$ cat src/rtl/mem_arb_pkg.sv
// Shared definitions for the memory arbiter: FSM encoding, access sizes and grant ids.
package mem_arb_pkg;

  typedef enum logic [1:0] {
    StIdle  = 2'd0,
    StIssue = 2'd1,
    StWait  = 2'd2,
    StDone  = 2'd3
  } arb_state_e;

  localparam logic [1:0] SIZE_BYTE = 2'b00;
  localparam logic [1:0] SIZE_HALF = 2'b01;
  localparam logic [1:0] SIZE_WORD = 2'b10;

  localparam logic GRANT_FETCH = 1'b0;
  localparam logic GRANT_DATA  = 1'b1;

endpackage

$ cat src/rtl/mem_arb_pick.sv
// Combinational winner select between fetch and data requesters.
// Build option MEM_ARB_ROUND_ROBIN_EN: alternate on contention instead of fixed data priority.
module mem_arb_pick
  import mem_arb_pkg::*;
(
  input  logic if_req_i,
  input  logic d_req_i,
`ifdef MEM_ARB_ROUND_ROBIN_EN
  input  logic last_grant_i,
`endif
  output logic valid_o,
  output logic grant_o
);

  always_comb begin
    valid_o = if_req_i | d_req_i;
    grant_o = GRANT_FETCH;
    if (if_req_i && d_req_i) begin
`ifdef MEM_ARB_ROUND_ROBIN_EN
      grant_o = ~last_grant_i;
`else
      grant_o = GRANT_DATA;
`endif
    end else if (d_req_i) begin
      grant_o = GRANT_DATA;
    end
  end

endmodule

$ cat src/rtl/mem_arbiter.sv
// Arbitrates the fetch and load/store ports onto one memReady-handshaked memory, one at a time.
// Build option MEM_ARB_ROUND_ROBIN_EN selects round-robin on contention (default: data wins).
module mem_arbiter
  import mem_arb_pkg::*;
#(
  parameter int unsigned ADDR_W = 32,
  parameter int unsigned DATA_W = 32
) (
  input  logic              clk,
  input  logic              reset,
  input  logic              ifReq,
  input  logic [ADDR_W-1:0] ifAddr,
  output logic              ifAck,
  output logic [DATA_W-1:0] ifRdata,
  input  logic              dReq,
  input  logic              dWrite,
  input  logic [1:0]        dSize,
  input  logic              dSign,
  input  logic [ADDR_W-1:0] dAddr,
  input  logic [DATA_W-1:0] dWdata,
  output logic              dAck,
  output logic [DATA_W-1:0] dRdata,
  input  logic              memReady,
  output logic              memExecute,
  output logic              memWrite,
  output logic [1:0]        memSize,
  output logic              memSign,
  output logic [ADDR_W-1:0] memAddress,
  output logic [DATA_W-1:0] memWdata,
  input  logic [DATA_W-1:0] memRdata,
  output logic              grantId,
  output logic              busy
);

  arb_state_e        state_q, state_d;
  logic              exec_q, exec_d;
  logic              write_q, write_d;
  logic [1:0]        size_q, size_d;
  logic              sign_q, sign_d;
  logic [ADDR_W-1:0] addr_q, addr_d;
  logic [DATA_W-1:0] wdata_q, wdata_d;
  logic              grant_q, grant_d;
  logic [DATA_W-1:0] if_rdata_q, if_rdata_d;
  logic [DATA_W-1:0] d_rdata_q, d_rdata_d;

  logic pick_valid;
  logic pick_grant;

`ifdef MEM_ARB_ROUND_ROBIN_EN
  logic last_grant_q, last_grant_d;
`endif

  mem_arb_pick u_pick (
    .if_req_i     (ifReq),
    .d_req_i      (dReq),
`ifdef MEM_ARB_ROUND_ROBIN_EN
    .last_grant_i (last_grant_q),
`endif
    .valid_o      (pick_valid),
    .grant_o      (pick_grant)
  );

  always_comb begin
    state_d    = state_q;
    exec_d     = exec_q;
    write_d    = write_q;
    size_d     = size_q;
    sign_d     = sign_q;
    addr_d     = addr_q;
    wdata_d    = wdata_q;
    grant_d    = grant_q;
    if_rdata_d = if_rdata_q;
    d_rdata_d  = d_rdata_q;
`ifdef MEM_ARB_ROUND_ROBIN_EN
    last_grant_d = last_grant_q;
`endif

    unique case (state_q)
      StIdle: begin
        if (pick_valid) begin
          grant_d = pick_grant;
          exec_d  = 1'b1;
          state_d = StIssue;
`ifdef MEM_ARB_ROUND_ROBIN_EN
          last_grant_d = pick_grant;
`endif
          if (pick_grant == GRANT_DATA) begin
            write_d = dWrite;
            size_d  = dSize;
            sign_d  = dSign;
            addr_d  = dAddr;
            wdata_d = dWdata;
          end else begin
            // Fetches are always unsigned word reads.
            write_d = 1'b0;
            size_d  = SIZE_WORD;
            sign_d  = 1'b0;
            addr_d  = ifAddr;
          end
        end
      end
      StIssue: begin
        // Memory may skip one execute during its restart cycle, so hold until it goes busy.
        if (!memReady) begin
          exec_d  = 1'b0;
          state_d = StWait;
        end
      end
      StWait: begin
        if (memReady) begin
          if (!write_q) begin
            if (grant_q == GRANT_DATA) begin
              d_rdata_d = memRdata;
            end else begin
              if_rdata_d = memRdata;
            end
          end
          state_d = StDone;
        end
      end
      StDone: begin
        state_d = StIdle;
      end
      default: begin
        state_d = StIdle;
      end
    endcase
  end

  always_ff @(posedge clk) begin
    if (reset) begin
      state_q    <= StIdle;
      exec_q     <= 1'b0;
      write_q    <= 1'b0;
      size_q     <= SIZE_WORD;
      sign_q     <= 1'b0;
      addr_q     <= '0;
      wdata_q    <= '0;
      grant_q    <= GRANT_FETCH;
      if_rdata_q <= '0;
      d_rdata_q  <= '0;
`ifdef MEM_ARB_ROUND_ROBIN_EN
      last_grant_q <= GRANT_FETCH;
`endif
    end else begin
      state_q    <= state_d;
      exec_q     <= exec_d;
      write_q    <= write_d;
      size_q     <= size_d;
      sign_q     <= sign_d;
      addr_q     <= addr_d;
      wdata_q    <= wdata_d;
      grant_q    <= grant_d;
      if_rdata_q <= if_rdata_d;
      d_rdata_q  <= d_rdata_d;
`ifdef MEM_ARB_ROUND_ROBIN_EN
      last_grant_q <= last_grant_d;
`endif
    end
  end

  assign memExecute = exec_q;
  assign memWrite   = write_q;
  assign memSize    = size_q;
  assign memSign    = sign_q;
  assign memAddress = addr_q;
  assign memWdata   = wdata_q;
  assign grantId    = grant_q;
  assign busy       = (state_q != StIdle);
  assign ifRdata    = if_rdata_q;
  assign dRdata     = d_rdata_q;
  assign ifAck      = (state_q == StDone) && (grant_q == GRANT_FETCH);
  assign dAck       = (state_q == StDone) && (grant_q == GRANT_DATA);

endmodule

$ cat config.mk
export PLATFORM = ihp-sg13g2
export DESIGN_NAME = mem_arbiter
export DESIGN_NICKNAME = d
export VERILOG_FILES = /design/src/rtl/mem_arb_pkg.sv /design/src/rtl/mem_arb_pick.sv /design/src/rtl/mem_arbiter.sv
export SDC_FILE = /design/constraint.sdc
export NUM_CORES = 1
export LEC_CHECK = 0
export BUFFER_PORTS_ARGS = -buffer_cell sg13g2_buf_2
export CAP_MARGIN = 40
export CORE_UTILIZATION = 30
export DETAILED_ROUTE_END_ITERATION = 8
export GPL_TIMING_DRIVEN = 0
export PLACE_DENSITY_LB_ADDON = 0.15
export SLEW_MARGIN = 30
export SYNTH_ARGS = -nofsm -noshare
export SYNTH_HDL_FRONTEND = slang
export SYNTH_HIERARCHICAL = 1
export SYNTH_SLANG_ARGS = --single-unit
$ cat constraint.sdc
create_clock -name clk -period 2.6 [get_ports clk]
set_clock_uncertainty 0.2 [all_clocks]
set_input_delay 0 -clock clk [delete_from_list [all_inputs] [get_ports clk]]
set_output_delay 0 -clock clk [all_outputs]
set_load 0.005 [all_outputs]
=== Word-level counts from Yosys, hierarchy flattened ===
Cells that the tools add are included.

* Bits in registers: 136

* Eq/ne operators: 6
* Mux-type cells: 13
* Bitwise logic cells: 3
* Reduce and logical (&&, ||, !) cells: 12

{| class="wikitable"
|+ Operator list
! kind !! number
|-
| $mux W32 || 1
|-
| $reduce_and A3 Y1 || 3
|-
| $mux W2 || 4
|-
| $pmux W2 S4 || 1
|-
| $reduce_and A4 Y1 || 2
|-
| $mux W1 || 6
|-
| $ne A2 B2 Y1 const B || 3
|-
| $eq A2 B2 Y1 const B || 2
|-
| $reduce_bool A2 Y1 || 2
|-
| $logic_and A1 B1 Y1 || 3
|-
| $eq A2 B1 Y1 const B || 1
|-
| $logic_not A2 Y1 || 1
|-
| $not A1 Y1 || 2
|-
| $pmux W1 S2 || 1
|-
| $reduce_and A2 Y1 || 1
|-
| $or A1 B1 Y1 || 1
|}

=== Depth between registers and ports, before layout ===
Gate-level depths: netlist of run 1.

* Depth in word-level cells: 3
* Depth in mapped cells: 7

=== By module ===
The synthesis of run 1 kept the hierarchy.

{| class="wikitable"
|+ By module, submodules not included
! module !! instances !! cells each !! area each (um^2) !! sequential area each (um^2)
|-
| mem_arbiter || 1 || 616 || 12310.7 || 6662.5
|-
| mem_arb_pick || 1 || 2 || 16.3 || 0.0
|}

=== Least setup slack after synthesis of run 1 ===
OpenSTA, ideal clock, no wires.

* Path type: reg2reg
* From: reg state_q[1]
* To: reg if_rdata_q[10], in the netlist ifRdata[10]
* Library setup time: 0.122 ns
* Arrival time: 0.966 ns
* Data required time: 2.278 ns
* Slack: 1.312 ns
* Cell stages (with the launch flop): 6
* Buffers on the path: 2
* Period minus slack after synthesis: 1.288 ns
* Cells stage by stage: dfrbpq_1 -> buf_16 -> inv_4 -> nor4_2 -> buf_8 -> mux2_1

* Word-level cells in the longest chain between the ends: 2

{| class="wikitable"
|+ RTL lines
! what !! RTL line !! source
|-
| start: declaration || mem_arbiter.sv:35 || <nowiki>arb_state_e state_q, state_d;</nowiki>
|-
| start signal: assignment || mem_arbiter.sv:132 || <nowiki>state_q <= StIdle;</nowiki>
|-
| start signal: assignment || mem_arbiter.sv:146 || <nowiki>state_q <= state_d;</nowiki>
|-
| $eq A2 B2 Y1 || mem_arbiter.sv:78 || <nowiki>unique case (state_q)</nowiki>
|-
| $reduce_and A4 Y1 (no line) || -- ||
|-
| end signal: assignment || mem_arbiter.sv:154 || <nowiki>if_rdata_q <= if_rdata_d;</nowiki>
|-
| end: declaration || mem_arbiter.sv:43 || <nowiki>logic [DATA_W-1:0] if_rdata_q, if_rdata_d;</nowiki>
|}

Every way passes these cells.
A chain may end at the register's enable or synchronous reset.

=== Final worst setup path of run 1 ===
* From: reg state_q[1]
* To: reg wdata_q[11], in the netlist memWdata[11]

* Word-level cells in the longest chain between the ends: 2

{| class="wikitable"
|+ RTL lines
! what !! RTL line !! source
|-
| $logic_not A2 Y1 || mem_arbiter.sv:78 ||
|-
| $reduce_and A3 Y1 (no line) || -- ||
|-
| end signal: assignment || mem_arbiter.sv:152 || <nowiki>wdata_q <= wdata_d;</nowiki>
|-
| end: declaration || mem_arbiter.sv:41 || <nowiki>logic [DATA_W-1:0] wdata_q, wdata_d;</nowiki>
|}

Every way passes these cells.

==> results.py, run 1 <==
metrics = {
    "run_status": {
        "status": "finished with violations",
        "violations": "fanout limit",
    },
    "die": {
        "core_area_um2": 40500,
        "initial_core_util_pct": 30.4,
        "dieArea_um2": 56500,
        "n_tap_cell": 0,
        "die_w_um": 238,
        "rows": 53,
        "io_pins": 274,
        "die_h_um": 238,
    },
    "synthesis": {
        "syn_area_um2": 12300,
        "yosys_warnings": 4,
        "ys_ff_latch": 136,
        "synth.top_cell.area_share_pct": 54.0,
        "synthDistinctLibCells": 27,
        "avgSynthCellArea_um2": 19.9,
        "yosysTopAreaCell": "dfrbpq_1",
        "synthesis.instances": 618,
        "ys_seq_area_share_pct": 54.0,
        "synthFlopType": "dfrbpq_1",
        "synthMostInstantiatedCell": "nor2b_1",
        "synthTopCellsByCount": "nor2b_1, dfrbpq_1, mux2_1",
        "synth_area_leaders": "dfrbpq_1, mux2_1, nor2b_1",
    },
    "routing": {
        "ant_nets": 0,
        "dr.pass1.iters": 4,
        "wl_um": 34600,
        "via_per_inst": 4.92,
        "wl_metal3_um": 15600,
        "dr.max_layer_used": "Metal4",
        "num_vias": 6306,
        "drc": 0,
        "wire_per_inst_um": 27.0,
        "metal4WireLength_um": 531,
        "first_iter_violations": 227,
        "wl_metal2_um": 18400,
    },
    "clock_network": {
        "cts_setup_buffers": 0,
        "cts_max_path_buffers": 3,
        "clk_pin_slew_ns": 0.03,
        "cts_tree": "done",
        "cts_buffers": 49,
        "clk_latency_ns": 0.37,
        "cts_sinks": 136,
        "h-tree-depth": 5,
        "cts-root-buf": "buf_8",
    },
    "final_layout": {
        "n_antenna_cell": 0,
        "syn2layout_area_growth_pct": 63.1,
        "nNetsFinal": 1412,
        "drive_gt1_share_pct": 27.9,
        "fin_area_um2": 20100,
    },
    "critical_path": {
        "cp-start-kind": "flip-flop",
        "crit_fanout": 8,
        "crit_path_top_delay_cell": "dlygate4sd3_1",
        "crit_chain": "buf_16 > buf_1 > nor2_2 > buf_4 > buf_1 > nand3_1 > buf_4 > buf_4 > buf_1 > mux2_1 > dlygate4sd3_1",
        "worstSetupPathType": "reg2reg",
        "endpoint_kind": "flip-flop",
        "cp.arrival_ns": 2.31,
        "crit_required_ns": 2.65,
        "max_stage_delay_ns": 0.37,
    },
    "global_routing": {
        "antenna_found_initial": 0,
        "grt_pass1_vias": 6976,
        "grt_max_degree": 17,
        "grt_pass1_wl_um": 51700,
        "track_usage_pct": 8.05,
        "grt_overflow": 0,
    },
    "placement": {
        "dpl_cell_area_um2": 16200,
        "finalWeightedCongestion": 0.572,
        "place_hpwl_um": 26500,
        "io_buffers": 272,
    },
    "sta": {
        "fanout_violations": 1,
        "fin_setup_tns_ns": 0,
        "rsz0062_at_grt": "no",
        "fin_crit_ns": 2.27,
        "drv_slew": 0,
        "relSlewSlack_pct": 79.6,
        "fmax_mhz": 441,
        "finalCritPeriodShare_pct": 87.2,
        "worst_slew_pin_slew_ns": 0.512,
        "setup_viol": 0,
        "hold_violations": 0,
    },
    "power": {
        "switching_share_pct": 17.4,
        "p_seq_share_pct": 47.5,
        "p_clk_share_pct": 41.3,
        "leakagePower_nw": 1440,
        "ir_worst_vdd_v": 0.00547,
        "combPwrFrac_pct": 11.2,
        "switchingPower_mw": 1.10,
        "p_int_mw": 5.23,
        "power.density_nw_per_um2": 315,
    },
    "worst_hold_path": {
        "hold_class": "in2reg",
    },
    "flow_run": {
        "maxCapViolCount": 0,
    },
}
-- cell type report --
cell class	count	area, um2
Clock buffer	49	1500
Sequential cell	136	6660
Inverter	7	43.5
Tie cell	136	987
Timing Repair Buffer	471	5250
Clock inverter	8	43.5
Fill cell	2340	20400
Multi-Input combinational cell	418	5000
Buffer	56	617
-- power by group through the flow --
stage / combinational [mW] / clock [mW] / sequential (mW)
after floorplan: 0.293 / 0 / 3.03
after global placement: 0.526 / 0 / 3.03
after detailed placement: 0.553 / 0 / 3.03
after CTS: 0.706 / 2.67 / 3.01
after global routing: 0.769 / 2.78 / 3.02
final: 0.706 / 2.62 / 3.01
-- worst max-delay path: cells and delay by family, from the launching register on --
kind,cells,cell delay (ns)
buffers and inverters,8,1.34
DFF,1,0.21
muxes,1,0.21
and+or+nand+nor,2,0.18
-- registers in the layout, summed over array words and instances (netlist names) --
name / cells
memAddress: 32
memSize: 2
memWrite: 1
memWdata: 32
dRdata: 32
ifRdata: 32
grantId: 1
state_q: 2
memSign: 1
memExecute: 1
-- timing repair --
action / CTS / global route
hold endpoints to repair: 135 / 0
endpoints found under the setup margin: 0 / 0
resized for setup: 0 / 0
hold buffers: 147 / 0
-- worst paths after layout --
path,start,to,slack [ns],cells after the start
hold / removal,dSize[0],memSize[0],0.02,4
setup / recovery,state_q[1],memWdata[11],0.33,11
hold reg to reg,memAddress[16],memAddress[16],0.09,2
setup reg to reg,state_q[1],memWdata[11],0.33,11
-- metrics by stage --
step | setup WS [ns] | utilization [%] | std cells | hold WS [ns] | power (mW)
floorplan | 1.31 | - | 753 | -0.0793 | 3.32
global placement | 1.05 | 39.0 | 1025 | -0.00465 | 3.55
detailed placement | 0.580 | 39.9 | 1077 | -0.00111 | 3.58
CTS | 0.304 | 49.6 | 1281 | 0.000226 | 6.38
global route | 0.194 | 49.6 | 1281 | 0.000969 | 6.56
finish | 0.333 | 49.6 | 1281 | 0.0172 | 6.33
-- cell families (layout without fill, tap and decap cells) --
kind of cell           after synthesis  after routing  synth area share (%)
AO/OA/AOI/OAI                       46             46                  3.39
buffers and inverters               63            591                  5.36
flip-flops                         136            136                  54.0
multiplexers                       129            129                  19.0
other                                1            136                0.0589
AND/OR/NAND/NOR                    243            243                  18.1
-- per-layer routing --
metal	vias up	GRT usage (%)
Metal1	3387	-
Metal2	2855	19.6
Metal3	64	13.1
Metal4	0	0.114
Metal5	-	0
-- cells in the final DEF, fill, tap and decap left out --
| cell | synthesis | routed |
|---|---|---|
| nor2b_1 | 161 | 161 |
| dlygate4sd3_1 | 0 | 147 |
| nor2_1 | 3 | 3 |
| nor2_2 | 1 | 1 |
| dfrbpq_1 | 136 | 136 |
| mux2_2 | 3 | 3 |
| nand2_1 | 2 | 2 |
| nand2b_2 | 1 | 1 |
| buf_8 | 4 | 37 |
| nor3_1 | 65 | 65 |
| buf_2 | 11 | 283 |
| nor4_2 | 1 | 1 |
| mux2_1 | 126 | 126 |
| buf_1 | 28 | 80 |
| inv_1 | 6 | 14 |
| nor4_1 | 1 | 1 |
| and2_1 | 1 | 1 |
| or3_1 | 1 | 1 |
| inv_4 | 1 | 1 |
| nand4_1 | 3 | 3 |
| o21ai_1 | 7 | 7 |
| buf_4 | 12 | 12 |
| buf_16 | 1 | 17 |
| or4_2 | 1 | 1 |
| nand3_1 | 1 | 1 |
| or2_1 | 1 | 1 |
| a21oi_1 | 39 | 39 |
| tiehi | 1 | 136 |
Power figures use the tool's default switching activity.
==> run 2: changes to the inputs <==
--- a/config.mk
+++ b/config.mk
@@ -14,5 +14,4 @@
 export SLEW_MARGIN = 30
 export SYNTH_ARGS = -nofsm -noshare
 export SYNTH_HDL_FRONTEND = slang
-export SYNTH_HIERARCHICAL = 1
 export SYNTH_SLANG_ARGS = --single-unit
==> run 2 against run 1 <==
  * The run still ends with fanout limit unresolved
  * Critical path depth unchanged
  * Fmax down 1.4%
  * Largest power group unchanged
  * Register-to-register slack worse by 0.03 ns
  * Count of clock-buffer cells in the layout unchanged
  * Global-route usage up 0.37 points
  * Wire length up 1.9%
  * Worst setup slack worse by 0.032 ns
  * Via count up 5.2%
  * Area after synthesis down 2.8%
==> results.py, run 2 <==
metrics = {
    "synthesis": {
        "synthFlopType": "dfrbpq_1",
        "synth_compound_area_share_pct": 8.28,
        "syn_area_um2": 12000,
        "ys_seq_area_share_pct": 55.6,
        "synthSimpleGateAreaFrac_pct": 16.0,
        "yosys_warnings": 1,
        "synth_area_leaders": "dfrbpq_1, mux2_1, nor2b_1",
        "synth_xor_area_share_pct": 0.121,
        "avgSynthCellArea_um2": 19.3,
        "synthTopCellsByCount": "dfrbpq_1, nor2b_1, mux2_1",
        "synth.top_cell.area_share_pct": 55.6,
        "synthesis.instances": 620,
        "ys_ff_latch": 136,
        "synth_mux_area_share_pct": 14.7,
        "synthMostInstantiatedCell": "dfrbpq_1",
        "synth_comb_area_leader": "simple AND/OR/NAND/NOR gates",
        "yosysTopAreaCell": "dfrbpq_1",
        "synthDistinctLibCells": 26,
    },
    "clock_network": {
        "cts_buffers": 49,
        "clk_pin_slew_ns": 0.03,
        "cts_sinks": 136,
        "cts_max_path_buffers": 3,
        "h-tree-depth": 5,
        "cts-root-buf": "buf_8",
        "clk_latency_ns": 0.36,
        "cts_tree": "done",
    },
    "die": {
        "core_area_um2": 39200,
        "dieArea_um2": 55200,
        "io_pins": 274,
        "n_tap_cell": 0,
        "rows": 52,
        "die_w_um": 235,
        "die_h_um": 235,
        "initial_core_util_pct": 30.6,
    },
    "sta": {
        "rsz0062_at_grt": "no",
        "fmax_mhz": 435,
        "drv_slew": 0,
        "worst_slew_pin_slew_ns": 0.530,
        "finalCritPeriodShare_pct": 88.4,
        "relSlewSlack_pct": 78.9,
        "fin_crit_ns": 2.30,
        "worst_slack_ns": 0.302,
        "fin_setup_tns_ns": 0,
        "hold_violations": 0,
        "fanout_violations": 1,
        "setup_viol": 0,
        "holdWs_ns": 0.00288,
    },
    "final_layout": {
        "fin_area_um2": 20500,
        "nNetsFinal": 1458,
        "final_cell_mix": "buf_2, dlygate4sd3_1, dfrbpq_1, tiehi, buf_1",
        "drive_gt1_share_pct": 25.9,
        "syn2layout_area_growth_pct": 70.7,
        "final_common_cell": "buf_2",
        "n_antenna_cell": 0,
        "final_util_pct": 52.2,
        "n_fill_cell": 2198,
    },
    "critical_path": {
        "crit_chain": "buf_16 > nor2_1 > buf_2 > buf_2 > inv_2 > buf_1 > buf_1 > nor3_1 > dlygate4sd3_1 > o21ai_1 > dlygate4sd3_1",
        "rrSetupSlack_ns": 0.30,
        "r2r_cells": 11,
        "cp-start-kind": "flip-flop",
        "cp.arrival_ns": 2.35,
        "rr_endpoint": "memSize[1]",
        "crit_fanout": 8,
        "regToRegStartpoint": "state_q[0]",
        "crit_required_ns": 2.65,
        "endpoint_kind": "flip-flop",
        "crit_path_top_delay_cell": "dlygate4sd3_1",
        "critPathLaunch": "state_q[0]",
        "worstSetupPathType": "reg2reg",
        "max_stage_delay_ns": 0.40,
        "crit_path_end": "memSize[1]",
    },
    "routing": {
        "dr.pass1.iters": 6,
        "metal4WireLength_um": 804,
        "wl_um": 35200,
        "wl_metal3_um": 15800,
        "wl_metal2_um": 18600,
        "via_per_inst": 5.00,
        "wire_per_inst_um": 26.5,
        "first_iter_violations": 373,
        "drc": 0,
        "ant_nets": 0,
        "num_vias": 6632,
    },
    "flow_run": {
        "maxCapViolCount": 0,
    },
    "power": {
        "power.density_nw_per_um2": 314,
        "ir_worst_vdd_v": 0.00482,
        "leakagePower_nw": 1350,
    },
    "global_routing": {
        "grt_pass1_wl_um": 52700,
        "antenna_found_initial": 0,
        "grt_pass1_vias": 7288,
        "track_usage_pct": 8.42,
        "grt_max_degree": 17,
        "grt_overflow": 0,
    },
    "placement": {
        "dp_slack_ns": 0.784,
        "dpl_cell_area_um2": 15800,
        "finalWeightedCongestion": 0.561,
        "place_hpwl_um": 26300,
        "io_buffers": 271,
    },
    "run_status": {
        "status": "finished with violations",
        "violations": "fanout limit",
    },
    "worst_hold_path": {
        "hold_class": "in2reg",
    },
}
[run 2: cell types whose count changed after synthesis, sizes merged, moves of 2 or more]
cell   before  now
a21oi      39   71
buf        56   62
inv         7    5
nand4       3    0
nor2b     161   96
and3        0    2
nand3       1   35
mux2      129   97
o21ai       7   37
[run 2: final cells by class]
| cell class | count | area [um2] | area share, % |
|---|---|---|---|
| tie cells | 136 | 987 | 4.82 |
| multi-input cells | 416 | 4690 | 22.9 |
| repair buffers | 515 | 5950 | 29.1 |
| inverters | 5 | 30.8 | 0.151 |
| clock buffers | 49 | 1500 | 7.35 |
| plain buffers | 62 | 593 | 2.90 |
| flip-flops and latches | 136 | 6660 | 32.6 |
| clock inverters | 8 | 43.5 | 0.213 |
[run 2: logic make-up (layout without fill, tap and decap cells)]
| kind of cell | count (synthesis) | count (layout) |
|---|---|---|
| other | 1 | 136 |
| flip-flops | 136 | 136 |
| AO/OA/AOI/OAI | 109 | 109 |
| buffers and inverters | 67 | 639 |
| multiplexers | 97 | 97 |
| AND/OR/NAND/NOR | 209 | 209 |
| XOR/XNOR | 1 | 1 |
[run 2: routing by layer]
metal / part of all wire, % / vias up / GRT usage (%)
Metal3: 45 / 97 / 13.8
Metal2: 53 / 2987 / 20.4
Metal1: - / 3548 / -
Metal4: 2.3 / 0 / 0.174
Metal5: 0 / - / 0
[run 2: metrics by stage]
stage	instances	power (mW)
after global routing	1327	6.66
after floorplan	755	3.34
final	1327	6.43
after detailed placement	1081	3.63
after global placement	1026	3.60
after CTS	1326	6.46
[run 2: report_power, final]
part	internal, mW	switching [mW]
Clock	1.83	0.784
Sequential	2.99	0.0403
Combinational	0.447	0.336
[run 2: worst max-delay path: cells and delay by family (launching register included)]
family	cells	cell delay, ns
AND/OR/NAND/NOR	2	0.18
buffers and inverters	8	1.54
AO/OA/AOI/OAI	1	0.06
flip-flops	1	0.20
[run 2: repair_timing]
item,in CTS,in global routing
hold buffers,188,1
setup endpoints to repair,0,1
resized for setup,0,1
setup buffers,0,0
endpoints found under the hold margin,136,1
[run 2: worst min-delay path by stage]
stage / from / end / depth (start not counted)
after floorplan: memReady / state_q[0] / 2
after global placement: dWdata[24] / memWdata[24] / 3
after detailed placement: dWdata[13] / memWdata[13] / 3
after CTS: dReq / memWdata[11] / 5
after global routing: dWdata[21] / memWdata[21] / 4
final: dReq / memWdata[21] / 5
==> run 3: changes to the inputs <==
--- a/config.mk
+++ b/config.mk
@@ -7,7 +7,7 @@
 export LEC_CHECK = 0
 export BUFFER_PORTS_ARGS = -buffer_cell sg13g2_buf_2
 export CAP_MARGIN = 40
-export CORE_UTILIZATION = 30
+export CORE_UTILIZATION = 40
 export DETAILED_ROUTE_END_ITERATION = 8
 export GPL_TIMING_DRIVEN = 0
 export PLACE_DENSITY_LB_ADDON = 0.15
==> constraint.sdc (replaced) <==
create_clock -name clk -period 2.4 [get_ports clk]
set_clock_uncertainty 0.2 [all_clocks]
set_input_delay 0.48 -clock clk [delete_from_list [all_inputs] [get_ports clk]]
set_output_delay 0.48 -clock clk [all_outputs]
set_load 0.005 [all_outputs]
==> run 3 against run 2 <==
  * The flow still finishes with violations (fanout limit)
  * Non-clock buffer count shrank 189
  * Sequential power is 8.3% higher
  * Via count is 10% lower
  * Hold slack better by 0.087 ns
  * Cell area down 15%
  * Wire length down 12%
  * Worst setup slack gained 0.10 ns
  * Sequential share of layout area up 5.8 points
  * Register-to-register slack improved by 0.36 ns
  * Global-route usage grew 0.98 points
  * Total power is 4.7% higher
  * Die area decreased by 22%
==> results.py, run 3 (synthesis gave the netlist of run 2 again) <==
metrics = {
    "clock_network": {
        "holdBufCountCts": 0,
        "cts_setup_buffers": 0,
        "cts_sinks": 136,
        "cts-root-buf": "buf_8",
        "cts_buffers": 49,
        "clk_pin_slew_ns": 0.03,
        "h-tree-depth": 5,
        "cts_tree": "done",
        "cts_max_path_buffers": 3,
        "cts_resized": 0,
        "clk_latency_ns": 0.37,
    },
    "critical_path": {
        "cp.arrival_ns": 1.32,
        "endpoint_kind": "output port",
        "rr_endpoint": "ifRdata[4]",
        "crit_path_top_delay_cell": "dfrbpq_1",
        "cp.depth": 7,
        "cp-start-kind": "flip-flop",
        "rrSetupSlack_ns": 0.66,
        "regToRegStartpoint": "state_q[0]",
        "crit_required_ns": 1.72,
        "crit_chain": "buf_16 > nor2_1 > buf_2 > buf_1 > inv_2 > buf_1 > buf_2",
        "worst-path-buf-inv": 6,
        "max_stage_delay_ns": 0.20,
        "path_delay_family": "buffers and inverters",
        "worstSetupPathType": "reg2out",
        "r2r_cells": 6,
        "crit_fanout": 8,
    },
    "global_routing": {
        "grt_max_degree": 17,
        "grt_overflow": 0,
        "antenna_found_initial": 0,
        "grt_pass1_vias": 6417,
        "track_usage_pct": 9.41,
        "grt_pass1_wl_um": 45800,
    },
    "routing": {
        "dr.pass1.iters": 4,
        "via_per_inst": 5.22,
        "wl_metal2_um": 15900,
        "ant_nets": 0,
        "metal4WireLength_um": 483,
        "num_vias": 5946,
        "wl_metal3_um": 14600,
        "drc": 0,
        "wl_um": 31000,
        "wire_per_inst_um": 27.2,
        "first_iter_violations": 246,
    },
    "final_layout": {
        "syn2layout_area_growth_pct": 44.9,
        "n_antenna_cell": 0,
        "nNetsFinal": 1269,
        "final_common_cell": "buf_2",
        "fin_area_um2": 17400,
        "final_cell_mix": "buf_2, dfrbpq_1, tiehi",
        "drive_gt1_share_pct": 30.1,
    },
    "sta": {
        "drv_slew": 0,
        "fanout_violations": 1,
        "fin_crit_ns": 2.00,
        "rsz0062_at_grt": "no",
        "hold_violations": 0,
        "fin_setup_tns_ns": 0,
        "worst_slew_pin_slew_ns": 0.491,
        "fmax_mhz": 501,
        "holdWs_ns": 0.0899,
        "finalCritPeriodShare_pct": 83.2,
        "relSlewSlack_pct": 80.4,
        "worst_slack_ns": 0.403,
        "setup_viol": 0,
    },
    "die": {
        "dieArea_um2": 43300,
        "die_w_um": 208,
        "n_tap_cell": 0,
        "core_area_um2": 29400,
        "die_h_um": 208,
        "io_pins": 274,
        "initial_core_util_pct": 40.8,
        "rows": 45,
    },
    "flow_run": {
        "maxCapViolCount": 0,
    },
    "worst_hold_path": {
        "hold_path_depth": 2,
        "hold_end": "memAddress[25]",
        "min_from": "memAddress[25]",
        "hold_class": "reg2reg",
    },
    "placement": {
        "place_hpwl_um": 25000,
        "dpl_cell_area_um2": 15800,
        "io_buffers": 271,
        "dp_slack_ns": 0.396,
        "finalWeightedCongestion": 0.587,
    },
    "power": {
        "ir_worst_vdd_v": 0.0129,
        "leakagePower_nw": 871,
        "power.density_nw_per_um2": 387,
    },
    "run_status": {
        "violations": "fanout limit",
        "status": "finished with violations",
    },
}
==> run 3: per-layer routing <==
metal	part of all wire, %	track usage [%]
Metal5	0	0
Metal4	1.6	0.102
Metal3	47	15.7
Metal2	51	22.5
==> run 3: metrics by stage <==
stage	std cells	util, %	power (mW)
global placement	1026	52.5	3.88
CTS	1138	59.1	6.76
global route	1138	59.1	6.95
detailed placement	1081	53.8	3.92
floorplan	755	-	3.61
finish	1138	59.1	6.73
==> run 3: cell type report <==
| type | count | area [um2] |
|---|---|---|
| Tie cell | 136 | 987 |
| Clock inverter | 8 | 43.5 |
| Inverter | 5 | 30.8 |
| Buffer | 62 | 593 |
| Fill cell | 1592 | 12000 |
| Multi-Input combinational cell | 416 | 4690 |
| Sequential cell | 136 | 6660 |
| Clock buffer | 49 | 1500 |
| Timing Repair Buffer | 326 | 2860 |
==> run 3: worst register-to-register path, stage by stage, from the launching register on <==
cell and delay [ns]:
dfrbpq_1 0.20, buf_16 0.09, nand2b_2 0.11, nor4_2 0.39, buf_8 0.19, buf_1 0.24, mux2_1 0.22
==> run 3: power by group <==
group | switching [mW] | internal (mW)
clock | 0.844 | 1.98
combinational | 0.327 | 0.295
sequential | 0.0428 | 3.24
==> run 3: worst max-delay path by stage <==
stage | start | end | slack, ns
after floorplan | memReady | ifRdata[10] | 0.94
after global placement | memReady | ifRdata[13] | 0.64
after detailed placement | memReady | ifRdata[19] | 0.40
after CTS | state_q[0] | busy | 0.35
after global routing | state_q[0] | busy | 0.28
final | state_q[0] | busy | 0.40
